--- src/rtl/elevator_scheduler.sv ---
// SCAN request scheduler for the 4-floor elevator car FSM: latches floor calls,
// steers the car through target/stop and times the door dwell at each served floor.
module elevator_scheduler #(
  parameter int unsigned DOOR_CYCLES = 4
) (
  input  logic       clock,
  input  logic       reset,
  input  logic [3:0] call_req,
  input  logic       estop,
  input  logic [1:0] floor,
  output logic [1:0] target,
  output logic       stop,
  output logic       door_open,
  output logic       dir_up,
  output logic [3:0] pending,
  output logic       busy
);

  typedef enum logic [1:0] {IDLE, MOVING, DOOR} state_e;

  localparam logic [3:0] DOOR_LOAD = 4'(DOOR_CYCLES - 1);

  state_e     state_q, state_d;
  logic [1:0] target_q, target_d;
  logic       dir_up_q, dir_up_d;
  logic [3:0] pending_q, pending_d;
  logic [3:0] cnt_q, cnt_d;

  logic [3:0] call_mask;
  logic [2:0] up_hit, dn_hit;
  logic       go_up;

  // Nearest pending floor strictly above `from`; bit 2 flags that one exists.
  function automatic logic [2:0] nearest_up(input logic [3:0] req, input logic [1:0] from);
    logic [2:0] r;
    r = '0;
    for (int i = 3; i >= 0; i--)
      if (req[i] && (i > int'(from))) r = {1'b1, 2'(i)};
    return r;
  endfunction

  // Nearest pending floor strictly below `from`; bit 2 flags that one exists.
  function automatic logic [2:0] nearest_dn(input logic [3:0] req, input logic [1:0] from);
    logic [2:0] r;
    r = '0;
    for (int i = 0; i <= 3; i++)
      if (req[i] && (i < int'(from))) r = {1'b1, 2'(i)};
    return r;
  endfunction

  always_comb begin
    // NOTE: every variable gets a default first so no path leaves it unassigned (no latches).
    state_d   = state_q;
    target_d  = target_q;
    dir_up_d  = dir_up_q;
    cnt_d     = cnt_q;
    go_up     = 1'b1;
    call_mask = call_req;
    if (state_q == DOOR) call_mask[floor] = 1'b0;
    pending_d = pending_q | call_mask;
    up_hit    = nearest_up(pending_q, floor);
    dn_hit    = nearest_dn(pending_q, floor);

    if (!estop) begin
      unique case (state_q)
        IDLE: begin
          if (pending_q[floor]) begin
            state_d          = DOOR;
            pending_d[floor] = 1'b0;
            cnt_d            = DOOR_LOAD;
          end else if (|pending_q) begin
            go_up    = dir_up_q ? (up_hit[2] || !dn_hit[2]) : !dn_hit[2];
            dir_up_d = go_up;
            target_d = go_up ? up_hit[1:0] : dn_hit[1:0];
            state_d  = MOVING;
          end else begin
            target_d = floor;
          end
        end
        MOVING: begin
          if (floor == target_q) begin
            state_d             = DOOR;
            pending_d[target_q] = 1'b0;
            cnt_d               = DOOR_LOAD;
          end else if (dir_up_q) begin
            if (up_hit[2] && (up_hit[1:0] < target_q)) target_d = up_hit[1:0];
          end else begin
            if (dn_hit[2] && (dn_hit[1:0] > target_q)) target_d = dn_hit[1:0];
          end
        end
        DOOR: begin
          // A repeat call for the floor being served keeps the door open longer.
          if (call_req[floor])  cnt_d   = DOOR_LOAD;
          else if (cnt_q == '0) state_d = IDLE;
          else                  cnt_d   = cnt_q - 4'd1;
        end
        default: state_d = IDLE;
      endcase
    end
  end

  always_ff @(posedge clock) begin
    // NOTE: state registers use non-blocking assignments so all update together at the edge.
    if (reset) begin
      state_q   <= IDLE;
      target_q  <= '0;
      dir_up_q  <= 1'b1;
      pending_q <= '0;
      cnt_q     <= '0;
    end else begin
      state_q   <= state_d;
      target_q  <= target_d;
      dir_up_q  <= dir_up_d;
      pending_q <= pending_d;
      cnt_q     <= cnt_d;
    end
  end

  assign stop      = (state_q != MOVING) | estop;
  assign door_open = (state_q == DOOR);
  assign target    = target_q;
  assign dir_up    = dir_up_q;
  assign pending   = pending_q;
  assign busy      = (state_q != IDLE) | (|pending_q);

endmodule

--- config.mk ---
export PLATFORM = asap7
export DESIGN_NAME = elevator_scheduler
export DESIGN_NICKNAME = d
export VERILOG_FILES = /design/src/rtl/elevator_scheduler.sv
export SDC_FILE = /design/constraint.sdc
export NUM_CORES = 1
export LEC_CHECK = 0
export BUFFER_PORTS_ARGS = -buffer_cell BUFx2_ASAP7_75t_R
export CAP_MARGIN = 0
export CORE_AREA = 1 1 8.7 8.9
export CORNER = BC
export DETAILED_ROUTE_END_ITERATION = 7
export DIE_AREA = 0 0 9.7 9.9
export PLACE_DENSITY_LB_ADDON = 0.15
export SETUP_SLACK_MARGIN = 40.0
export SYNTH_ARGS = -nofsm -noshare
export SYNTH_HDL_FRONTEND = slang
export SYNTH_SLANG_ARGS = --single-unit
--- constraint.sdc ---
# times in ps, capacitances in fF
create_clock -name clock -period 295 [get_ports clock]
set_clock_uncertainty 5 [all_clocks]
set_input_delay 44.25 -clock clock [delete_from_list [all_inputs] [get_ports clock]]
set_output_delay 44.25 -clock clock [all_outputs]
set_load 2 [all_outputs]
Yosys cells after proc, flatten, opt, wreduce, memory -nomap -nowiden
Cells that the tools add are included.
Cells by class
  $add $sub $neg: 1
  bitwise operators: 10
  multiplexer cells: 39
  order comparisons: 12
  eq/ne operators: 14
  reduce and logical (&&, ||, !) cells: 22
Operator list (number)
  $mux 4: 8
  $mux 2: 12
  $mux 3: 6
  $and 4x4->4: 3
  $ne 3x3->1 const B: 4
  $pmux 4 s3: 1
  $logic_and 1x1->1: 10
  $ne 2x2->1 const B: 5
  $reduce_and 5->1: 2
  $not 4->4: 2
  $pmux 4 s2: 1
  $lt 2x3->1 const B: 2
  $pmux 2 s3: 1
  $reduce_and 6->1: 1
  $mux 1: 5
  $bmux 1 s2: 2
  $demux 1 s2: 2
  $ge 2x1->1 const B: 2
  $gt 2x2->1 const A: 2
  $logic_not 4->1: 1
  $lt 1x2->1 const A: 2
  $ne 2x1->1 const B: 2
  $or 4x4->4: 1
  $pmux 2 s2: 1
  other kinds (17): 20
Storage, ports and cells
  logic and storage cells: 103
  output and inout port bits: 10
  input port bits: 9
  register bits after elaboration: 13

Logic depth before layout (Yosys ltp)
Gate-level depths: netlist of the first run.
  depth in word-level cells: 12
  depth in mapped cells: 8
  depth with buffers taken out: 7

Least setup slack after synthesis of the first run
Ideal clock, no wire load.
  kind: input port to flip-flop
  from: input floor[0]
  to: register cnt_q[3]
  setup time: 15.2 ps
  required time: 274.8 ps
  cell stages on the path: 7
  setup slack: 100.7 ps
  buffers on the path: 1
  data arrival time: 174.1 ps
  cell sequence: BUFx6f > NAND2x1 > OA211x2 > OR3x1 > AO22x2 > NAND2x2 > OA211x2
On the way
  longest elaborated chain between the ends: 4
  elaborated cells on any way between the ends: 11
  classes of those cells: eq/ne (4); mux (6); reduce/logical (1)
RTL lines
  start: declaration: RTL line 10  | input logic [1:0] floor,
  $bmux 1 s2 (on tied branches): RTL line 93, 67
  $mux 1 (on tied branches): RTL line 93, 67
  $ne 3x3->1 (no source line), or another cell as far along
  $reduce_and 5->1 (no source line) / $pmux 4 s3 (equally long branches)
  end signal: assignment: RTL line 115  | cnt_q <= cnt_d;
  end: declaration: RTL line 27  | logic [3:0] cnt_q, cnt_d;
Parallel ways exist; a longest one is shown, timed or not. The select of a mux whose other input is x is not followed.
A chain may end at the register's enable or synchronous reset.

Worst setup path in the final report of the first run
  from: register pending_q[2] (netlist: pending[2])
  to: output busy
On the way
  longest elaborated chain between the ends: 2
RTL lines
  start: declaration: RTL line 26  | logic [3:0] pending_q, pending_d;
  start signal: assignment: RTL line 114  | pending_q <= pending_d;
  $reduce_or 4->1: RTL line 124  | assign busy = (state_q != IDLE) | (|pending_q);
  $or 1x1->1: RTL line 124
  end: declaration: RTL line 16  | output logic busy
No other way between the ends.

==> summary.md, run 1 <==
| Metric | Value |
|---|---|
| Unrepaired setup endpoints after global routing | `false` |
| Die H | `9.90 um` |
| Worst IR Drop VDD | `1780 uV` |
| Vias | `1377` |
| Int Pwr | `0.000133 W` |
| Comb pwr share | `40.1%` |
| Crit. End Element | `primary output` |
| Drt initial violations | `44` |
| Final min period | `246 ps` |
| Synth-to-layout area growth | `13.4%` |
| Rows | `28` |
| Hold buffer count at cts | `0` |
| CTS Buffer Depth | `2` |
| Die width | `9.70 um` |
| Clk pwr share | `20.1%` |
| GPL Wtd Cong | `0.489` |
| Yosys warns | `1` |
| Die area | `96.0 um2` |
| CTS Sinks | `13` |
| Layout Cells excl Fill | `222` |
| Antenna-violating nets left | `0` |
| Flops & latches, synth | `13` |
| Ant. Diodes | `0` |
| Sw Share | `37.9%` |
| Most frequent cell after synthesis | `INVx1` |
| Largest net degree at the start of global routing | `19` |
| Avg Cell Area, Syn | `0.113 um2` |
| CTS root buffer | `BUFx2` |
| Worst R2R Setup Slack | `90 ps` |
| Post-Syn Area | `17.1 um2` |
| RR Startpoint | `state_q[0]` |
| Setup CP Type | `reg -> out` |
| Crit-path max FO | `8` |
| Boundary pin count | `19` |
| CTS tree | `built` |
| Routed WL per cell | `1.68 um` |
| Reg2reg end | `target[1]` |
| Post-CTS setup buffers | `0` |
| Grt ovf | `0` |
| Final setup fails | `0` |
| Placed Cells | `218` |
| Setup TNS Final | `0 ps` |
| Reg2Reg Depth | `6` |
| Worst-Skew Late Latency | `32 ps` |
| First-pass GRT wire length | `606 um` |
| Yosys top cell area share | `22.1%` |
| Ratio of cells with drive above 1 in the final layout | `37.3%` |
| Worst slew pin tran | `55.5 ps` |
| Startpoint types | `flop` |
| Worst Setup SP | `pending[2]` |
| Drt first pass iters | `4` |
| Asr flop ratio synth | `0%` |
| Main synth FF type | `DFFHQNx1` |
| Post-synth top cells | `INVx1, NAND2x1, OR3x1, DFFHQNx1, OA211x2` |
| Final worst-path cycle share | `83.3%` |
| CORE AREA | `58.0 um2` |
| Slew Limit Headroom | `82.7%` |
| HPWL Detailed | `296 um` |
| Max cap viols | `0` |
| Fin nets | `176` |
| Sequential area share after synthesis | `22.1%` |
| Top cells by area, synth | `DFFHQNx1, NAND2x1, OA211x2` |
| Post-synth cell types | `31` |
| Initial Util | `29.6%` |
| Pwr dens | `11100 nW/um2` |
| Count of pins over their slew limit | `0` |
| Critical Path End | `busy` |
| CP arrival | `196 ps` |
| Leakage power | `11.3 nW` |
| Via/cell ratio | `6.20` |
| Final hold vios | `0` |
| Hold crit path type | `in -> reg` |
| H-Tree Level Count | `1` |
| Total Wirelength | `373 um` |
| CTS buffer count | `3` |
| Post-CTS resize count | `0` |
| Vias in the first global route | `1287` |
| Status | `finished, final reports clean` |
| Peak Freq | `4.07 GHz` |
| Overall Global Routing Usage | `4.87%` |
| Clock transition at path regs | `21 ps` |
| Worst Path Required | `246 ps` |
| Post-Syn Nets | `161` |
| Sequential Power Share | `39.8%` |
| Synth area leader | `DFFHQNx1` |
| IO buf count | `18` |
| Sw power | `0.0000813 W` |
| Drt drc | `0` |
| Cells after synthesis | `152` |
logic make-up after synthesis:
group | after synthesis | synth area share, %
and+or+nand+nor | 56 | 30.0
DFF | 13 | 22.1
xor gates and xnor gates | 2 | 1.87
buffers and inverters | 32 | 12.1
AOI/OAI and AO/OA | 49 | 34.0
layer usage:
metal	up-vias	track usage, %	wire [um]
M1	557	-	-
M3	67	9.43	180
M2	737	10.9	155
M4	16	1.41	24
M5	0	1.98	13
M6	0	0	0
M7	-	0	0
worst min-delay path by stage:
stage,startpoint,end,slack (ps),cells past startpoint
after global placement,cnt_q[2],cnt_q[2],41,2
final,reset,state_q[1],23,2
after detailed placement,cnt_q[2],cnt_q[2],41,2
after floorplan,cnt_q[2],cnt_q[2],39,2
after CTS,reset,state_q[1],23,2
after global routing,reset,state_q[1],24,2
worst max-delay path: stages (launching register included):
cell      delay, ps
DFFHQNx1         61
INVx3            13
OA211x2          25
OR3x1            26
OR3x1            22
BUFx2            16
stage by stage:
step / util (%) / instance area, um2 / setup WS, ps / hold slack [ps] / total power (W)
2_1_floorplan: - / 17.1 / 101 / 38.9 / 0.000163
3_3_place_gp: 33.0 / 19.1 / 63.2 / 40.9 / 0.000175
3_5_place_dp: 33.0 / 19.1 / 61.3 / 40.7 / 0.000174
4_1_cts: 33.5 / 19.4 / 49.5 / 23.3 / 0.000216
5_1_grt: 33.5 / 19.4 / 43.8 / 24.3 / 0.000222
6_report: 33.5 / 19.4 / 49.3 / 23.3 / 0.000215
placed cells by master (no fill, tap or decap), drive strengths merged, types with 3 or more instances in the layout:
| cell | Yosys | final |
|---|---|---|
| AND2 | 8 | 8 |
| OR2 | 4 | 4 |
| OAI21 | 3 | 3 |
| OA211 | 11 | 11 |
| AOI211 | 6 | 6 |
| AND3 | 3 | 3 |
| OA21 | 9 | 9 |
| BUF | 8 | 22 |
| DFFHQN | 13 | 13 |
| AO21 | 9 | 9 |
| INV | 24 | 24 |
| NAND2 | 17 | 17 |
| OR4 | 3 | 3 |
| NOR2 | 3 | 3 |
| AOI21 | 5 | 5 |
| OR3 | 14 | 14 |
sequential cells by signal, summed over array words and instances (netlist names):
name,count
state_q,2
cnt_q,4
dir_up,1
pending,4
target,2
cell type report:
cell class | count | area, um2
well taps | 56 | 1.63
repair buffers | 18 | 1.31
clock buffers | 4 | 0.292
inverters | 24 | 1.12
fillers | 305 | 38.5
multi-input cells | 107 | 11.3
flip-flops and latches | 13 | 3.79
power groups by stage:
| stage | Sequential (W) | Clock [W] | Combinational [W] |
|---|---|---|---|
| final | 0.0000855 | 0.0000431 | 0.0000860 |
| after global routing | 0.0000863 | 0.0000458 | 0.0000903 |
| after CTS | 0.0000856 | 0.0000441 | 0.0000864 |
| after detailed placement | 0.0000881 | 0 | 0.0000862 |
| after global placement | 0.0000882 | 0 | 0.0000866 |
| after floorplan | 0.0000838 | 0 | 0.0000792 |
Power figures use the tool's default switching activity.
==> run 2, diff against run 1 <==
==> constraint.sdc (replaced) <==
# times in ps, capacitances in fF
create_clock -name clock -period 230 [get_ports clock]
set_clock_uncertainty 5 [all_clocks]
set_input_delay 34.5 -clock clock [delete_from_list [all_inputs] [get_ports clock]]
set_output_delay 34.5 -clock clock [all_outputs]
set_load 2 [all_outputs]
==> summary.md, run 2 (synthesis results as in run 1) <==
| Metric | Value |
|---|---|
| Worst Path Required | `191 ps` |
| Placed Area | `19.6 um2` |
| GPL Wtd Cong | `0.501` |
| CP arrival | `176 ps` |
| Most frequent cells in the layout | `BUFx2, BUFx3, INVx1` |
| Crit-path max FO | `2` |
| CTS root buffer | `BUFx2` |
| HPWL Detailed | `314 um` |
| Final worst-path cycle share | `93.5%` |
| CP Depth | `5` |
| RR Startpoint | `pending[1]` |
| CP max-delay cell | `DFFHQNx2` |
| Fin area | `21.4 um2` |
| WP buf/inv | `1` |
| Initial Util | `29.6%` |
| CORE AREA | `58.0 um2` |
| Hold crit path type | `in -> reg` |
| CTS Buffer Depth | `2` |
| Final setup fails | `0` |
| CP dominant cell by count | `OR3x1` |
| Total Wirelength | `421 um` |
| Synth-to-layout area growth | `24.9%` |
| Ant. Diodes | `0` |
| Worst IR Drop VDD | `2460 uV` |
| Hold_sp | `reset` |
| Drt first pass iters | `4` |
| Die area | `96.0 um2` |
| Pre-CTS setup slack | `16.9 ps` |
| IO buf count | `18` |
| Setup TNS Final | `0 ps` |
| Overall Global Routing Usage | `5.51%` |
| Reg2Reg Depth | `8` |
| Clock transition at path regs | `22 ps` |
| Placed Cells | `223` |
| Layout Cells excl Fill | `243` |
| Grt ovf | `0` |
| Vias in the first global route | `1428` |
| H-Tree Level Count | `1` |
| Hold buffer count at cts | `0` |
| Setup CP Type | `reg -> out` |
| Peak Freq | `4.65 GHz` |
| Crit. End Element | `primary output` |
| Die H | `9.90 um` |
| Die width | `9.70 um` |
| Antenna-violating nets left | `0` |
| CTS tree | `built` |
| CTS buffer count | `3` |
| Unrepaired setup endpoints after global routing | `true` |
| Min Hold Slack | `13.2 ps` |
| Startpoint types | `flop` |
| Worst R2R Setup Slack | `25 ps` |
| Worst Setup SP | `pending[3]` |
| Count of pins over their slew limit | `0` |
| Vias | `1495` |
| First-pass GRT wire length | `683 um` |
| Drt drc | `0` |
| Worst-Skew Late Latency | `33 ps` |
| Critical Path End | `busy` |
| Drt initial violations | `38` |
| Boundary pin count | `19` |
| Slew Limit Headroom | `86.0%` |
| Max cap viols | `0` |
| Rows | `28` |
| Final min period | `215 ps` |
| Final hold vios | `0` |
| CP max stage delay | `47 ps` |
| Fin nets | `197` |
| Status | `finished, final reports clean` |
| Largest net degree at the start of global routing | `13` |
| Via/cell ratio | `6.15` |
| Ratio of cells with drive above 1 in the final layout | `47.6%` |
| Cell chain of the critical path | `NAND2x1 > OA211x2 > OR3x1 > OR3x1 > BUFx3` |
| Leakage power | `13.4 nW` |
| Pwr dens | `14100 nW/um2` |
| Reg2reg end | `target[1]` |
| Routed WL per cell | `1.73 um` |
| Setup WS post-layout | `14.9 ps` |
| CTS Sinks | `13` |
| Worst slew pin tran | `44.7 ps` |
| CP top delay family | `simple AND/OR/NAND/NOR gates` |
## run 2: cell count changes in the layout (fill, tap and decap cells not counted), sizes merged
cell,delta
BUF,+21
## run 2: cell type report
type	instances	area (um2)
clock buffers	4	0.292
fillers	298	36.6
inverters	24	1.15
multi-input cells	107	11.3
flip-flops and latches	13	3.83
well taps	56	1.63
repair buffers	39	3.19
## run 2: worst min path at each step
stage / end / slack, ps / cells past startpoint
finish: cnt_q[2] / 13 / 2
global route: cnt_q[2] / 13 / 2
CTS: cnt_q[2] / 13 / 2
detailed placement: cnt_q[2] / 41 / 2
global placement: cnt_q[2] / 41 / 2
floorplan: pending[0] / 38 / 2
## run 2: what timing repair did
action | in CTS | in global routing
pin swaps | 4 | 3
setup buffers | 10 | 6
setup endpoints to repair | 5 | 8
resized for setup | 5 | 1
## run 2: where the power goes
part           switching [W]  internal (W)  total [W]
Combinational      0.0000701     0.0000703   0.000140
Clock              0.0000321     0.0000232  0.0000553
Sequential        0.00000891     0.0000960   0.000105
## run 2: per-stage QoR
step,power [W],util (%)
floorplan,0.000209,-
global placement,0.000228,33.8
detailed placement,0.000228,33.8
CTS,0.000294,35.9
global route,0.000311,36.9
finish,0.000301,36.9
## run 2: worst reg2reg max path: stages, from the launching register on
cell and delay [ps]:
DFFHQNx2 47, BUFx3 17, BUFx3 16, OR3x1 28
AOI211x1 15, AOI21x1 12, OA21x2 21, OR4x1 27
NAND2x1 8
## run 2: routing by layer
layer	wire length (um)	GRT usage (%)
M6	0	0
M2	171	11.9
M4	23	1.74
M7	0	0
M3	214	11.6
M5	11	1.41
==> run 3, diff against run 2 <==
--- a/config.mk
+++ b/config.mk
@@ -11,6 +11,7 @@
 export CORNER = BC
 export DETAILED_ROUTE_END_ITERATION = 7
 export DIE_AREA = 0 0 9.7 9.9
+export MAX_ROUTING_LAYER = M5
 export PLACE_DENSITY_LB_ADDON = 0.15
 export SETUP_SLACK_MARGIN = 40.0
 export SYNTH_ARGS = -nofsm -noshare
==> summary.md, run 3 (synthesis results as in run 1) <==
| Metric | Value |
|---|---|
| Drt drc | `0` |
| FILL cells | `286` |
| Fin nets | `196` |
| Vias | `1458` |
| Initial Util | `29.6%` |
| Min Hold Slack | `13.6 ps` |
| Final worst-path cycle share | `92.5%` |
| Setup TNS Final | `0 ps` |
| Layout Cells excl Fill | `242` |
| Worst slew pin tran | `43.3 ps` |
| Status | `finished, final reports clean` |
| Synth-to-layout area growth | `24.4%` |
| CP dominant cell by count | `OR3x1` |
| Vias in the first global route | `1364` |
| Worst IR Drop VDD | `3050 uV` |
| Rows | `28` |
| Commonest non-fill, non-tap cell in the layout | `BUFx2` |
| Unrepaired setup endpoints after global routing | `true` |
| Most frequent cells in the layout | `BUFx2, BUFx3, INVx1` |
| HPWL Detailed | `307 um` |
| Die H | `9.90 um` |
| Placed Cells | `223` |
| Hold crit path type | `in -> reg` |
| Cell chain of the critical path | `NAND2x1 > OA211x2 > OR3x1 > OR3x1 > BUFx3` |
| Drt initial violations | `28` |
| Largest net degree at the start of global routing | `13` |
| Final hold vios | `0` |
| Clock transition at path regs | `21 ps` |
| Boundary pin count | `19` |
| Crit. End Element | `primary output` |
| Pwr dens | `14100 nW/um2` |
| Setup WS post-layout | `17.2 ps` |
| Drt first pass iters | `2` |
| Worst Path Required | `191 ps` |
| CP arrival | `173 ps` |
| First-pass GRT wire length | `673 um` |
| Final min period | `213 ps` |
| Via/cell ratio | `6.02` |
| IO buf count | `18` |
| CORE AREA | `58.0 um2` |
| CTS tree | `built` |
| Final setup fails | `0` |
| Die area | `96.0 um2` |
| Leakage power | `13.5 nW` |
| Ratio of cells with drive above 1 in the final layout | `47.8%` |
| Ant. Diodes | `0` |
| H-Tree Level Count | `1` |
| Crit-path max FO | `2` |
| CTS buffer count | `3` |
| Grt ovf | `0` |
| Total Wirelength | `407 um` |
| Antenna-violating nets left | `0` |
| Startpoint types | `flop` |
| Setup CP Type | `reg -> out` |
| Routed WL per cell | `1.68 um` |
| Worst-Skew Late Latency | `33 ps` |
| Hold buffer count at cts | `0` |
| Count of pins over their slew limit | `0` |
| Peak Freq | `4.70 GHz` |
| Max cap viols | `0` |
| Overall Global Routing Usage | `7.03%` |
| CTS Sinks | `13` |
| CP max-delay cell | `DFFHQNx2` |
| Worst R2R Setup Slack | `27 ps` |
| GPL Wtd Cong | `0.554` |
| CTS Buffer Depth | `2` |
| CTS root buffer | `BUFx2` |
| CP max stage delay | `47 ps` |
| Slew Limit Headroom | `86.5%` |
| Die width | `9.70 um` |
| Total power after layout | `0.000300 W` |
| Pre-CTS setup slack | `16.9 ps` |
[run 3: per-stage QoR]
stage          cell area [um2]  utilization (%)
2_1_floorplan             17.2                -
3_3_place_gp              19.6             33.8
3_5_place_dp              19.6             33.8
4_1_cts                   20.8             35.9
5_1_grt                   21.3             36.8
6_report                  21.3             36.8
[run 3: path summary, 6_finish.rpt]
| kind | startpoint | to | cells after the start |
|---|---|---|---|
| worst max register to register | pending[1] | target[1] | 8 |
| worst min-delay path | reset | state_q[1] | 2 |
| worst max-delay path | pending[3] | busy | 5 |
| worst min register to register | cnt_q[2] | cnt_q[2] | 2 |
[run 3: worst max-delay path, delay by kind of cell (launching register included)]
kind            cells  cell delay [ps]
flops               1               47
buf+inv             1               14
simple gates        3               52
compound gates      1               27
[run 3: area by class of cell]
type / instances / area (um2) / share of cell area (%)
inverter: 24 / 1.15 / 5.40
multi-input combinational: 107 / 11.3 / 53.0
clock buffer: 4 / 0.292 / 1.37
timing repair buffer: 38 / 3.11 / 14.6
sequential: 13 / 3.83 / 18.0
tap: 56 / 1.63 / 7.66
[run 3: layer usage]
metal	share of wire (%)	wire length, um	up-vias	global-route usage [%]
M1	-	-	597	-
M2	41	166	759	12.1
M3	49	198	90	11.2
M4	7.6	31	12	1.45
M5	2.7	11	0	1.41
M6	0	0	0	-
M7	0	0	-	-
[run 3: report_power, final]
part | leakage, nW | total, W | switching (W) | internal, W
clock network | 0.174 | 0.0000565 | 0.0000333 | 0.0000232
logic | 11.1 | 0.000138 | 0.0000690 | 0.0000692
registers | 2.18 | 0.000105 | 0.00000893 | 0.0000960
total | 13.5 | 0.000300 | 0.000111 | 0.000188
[run 3: what timing repair did]
action | CTS | global route
setup buffers | 10 | 5
endpoints found under the setup margin | 6 | 8
resized for setup | 4 | 3
pin swaps | 3 | 4
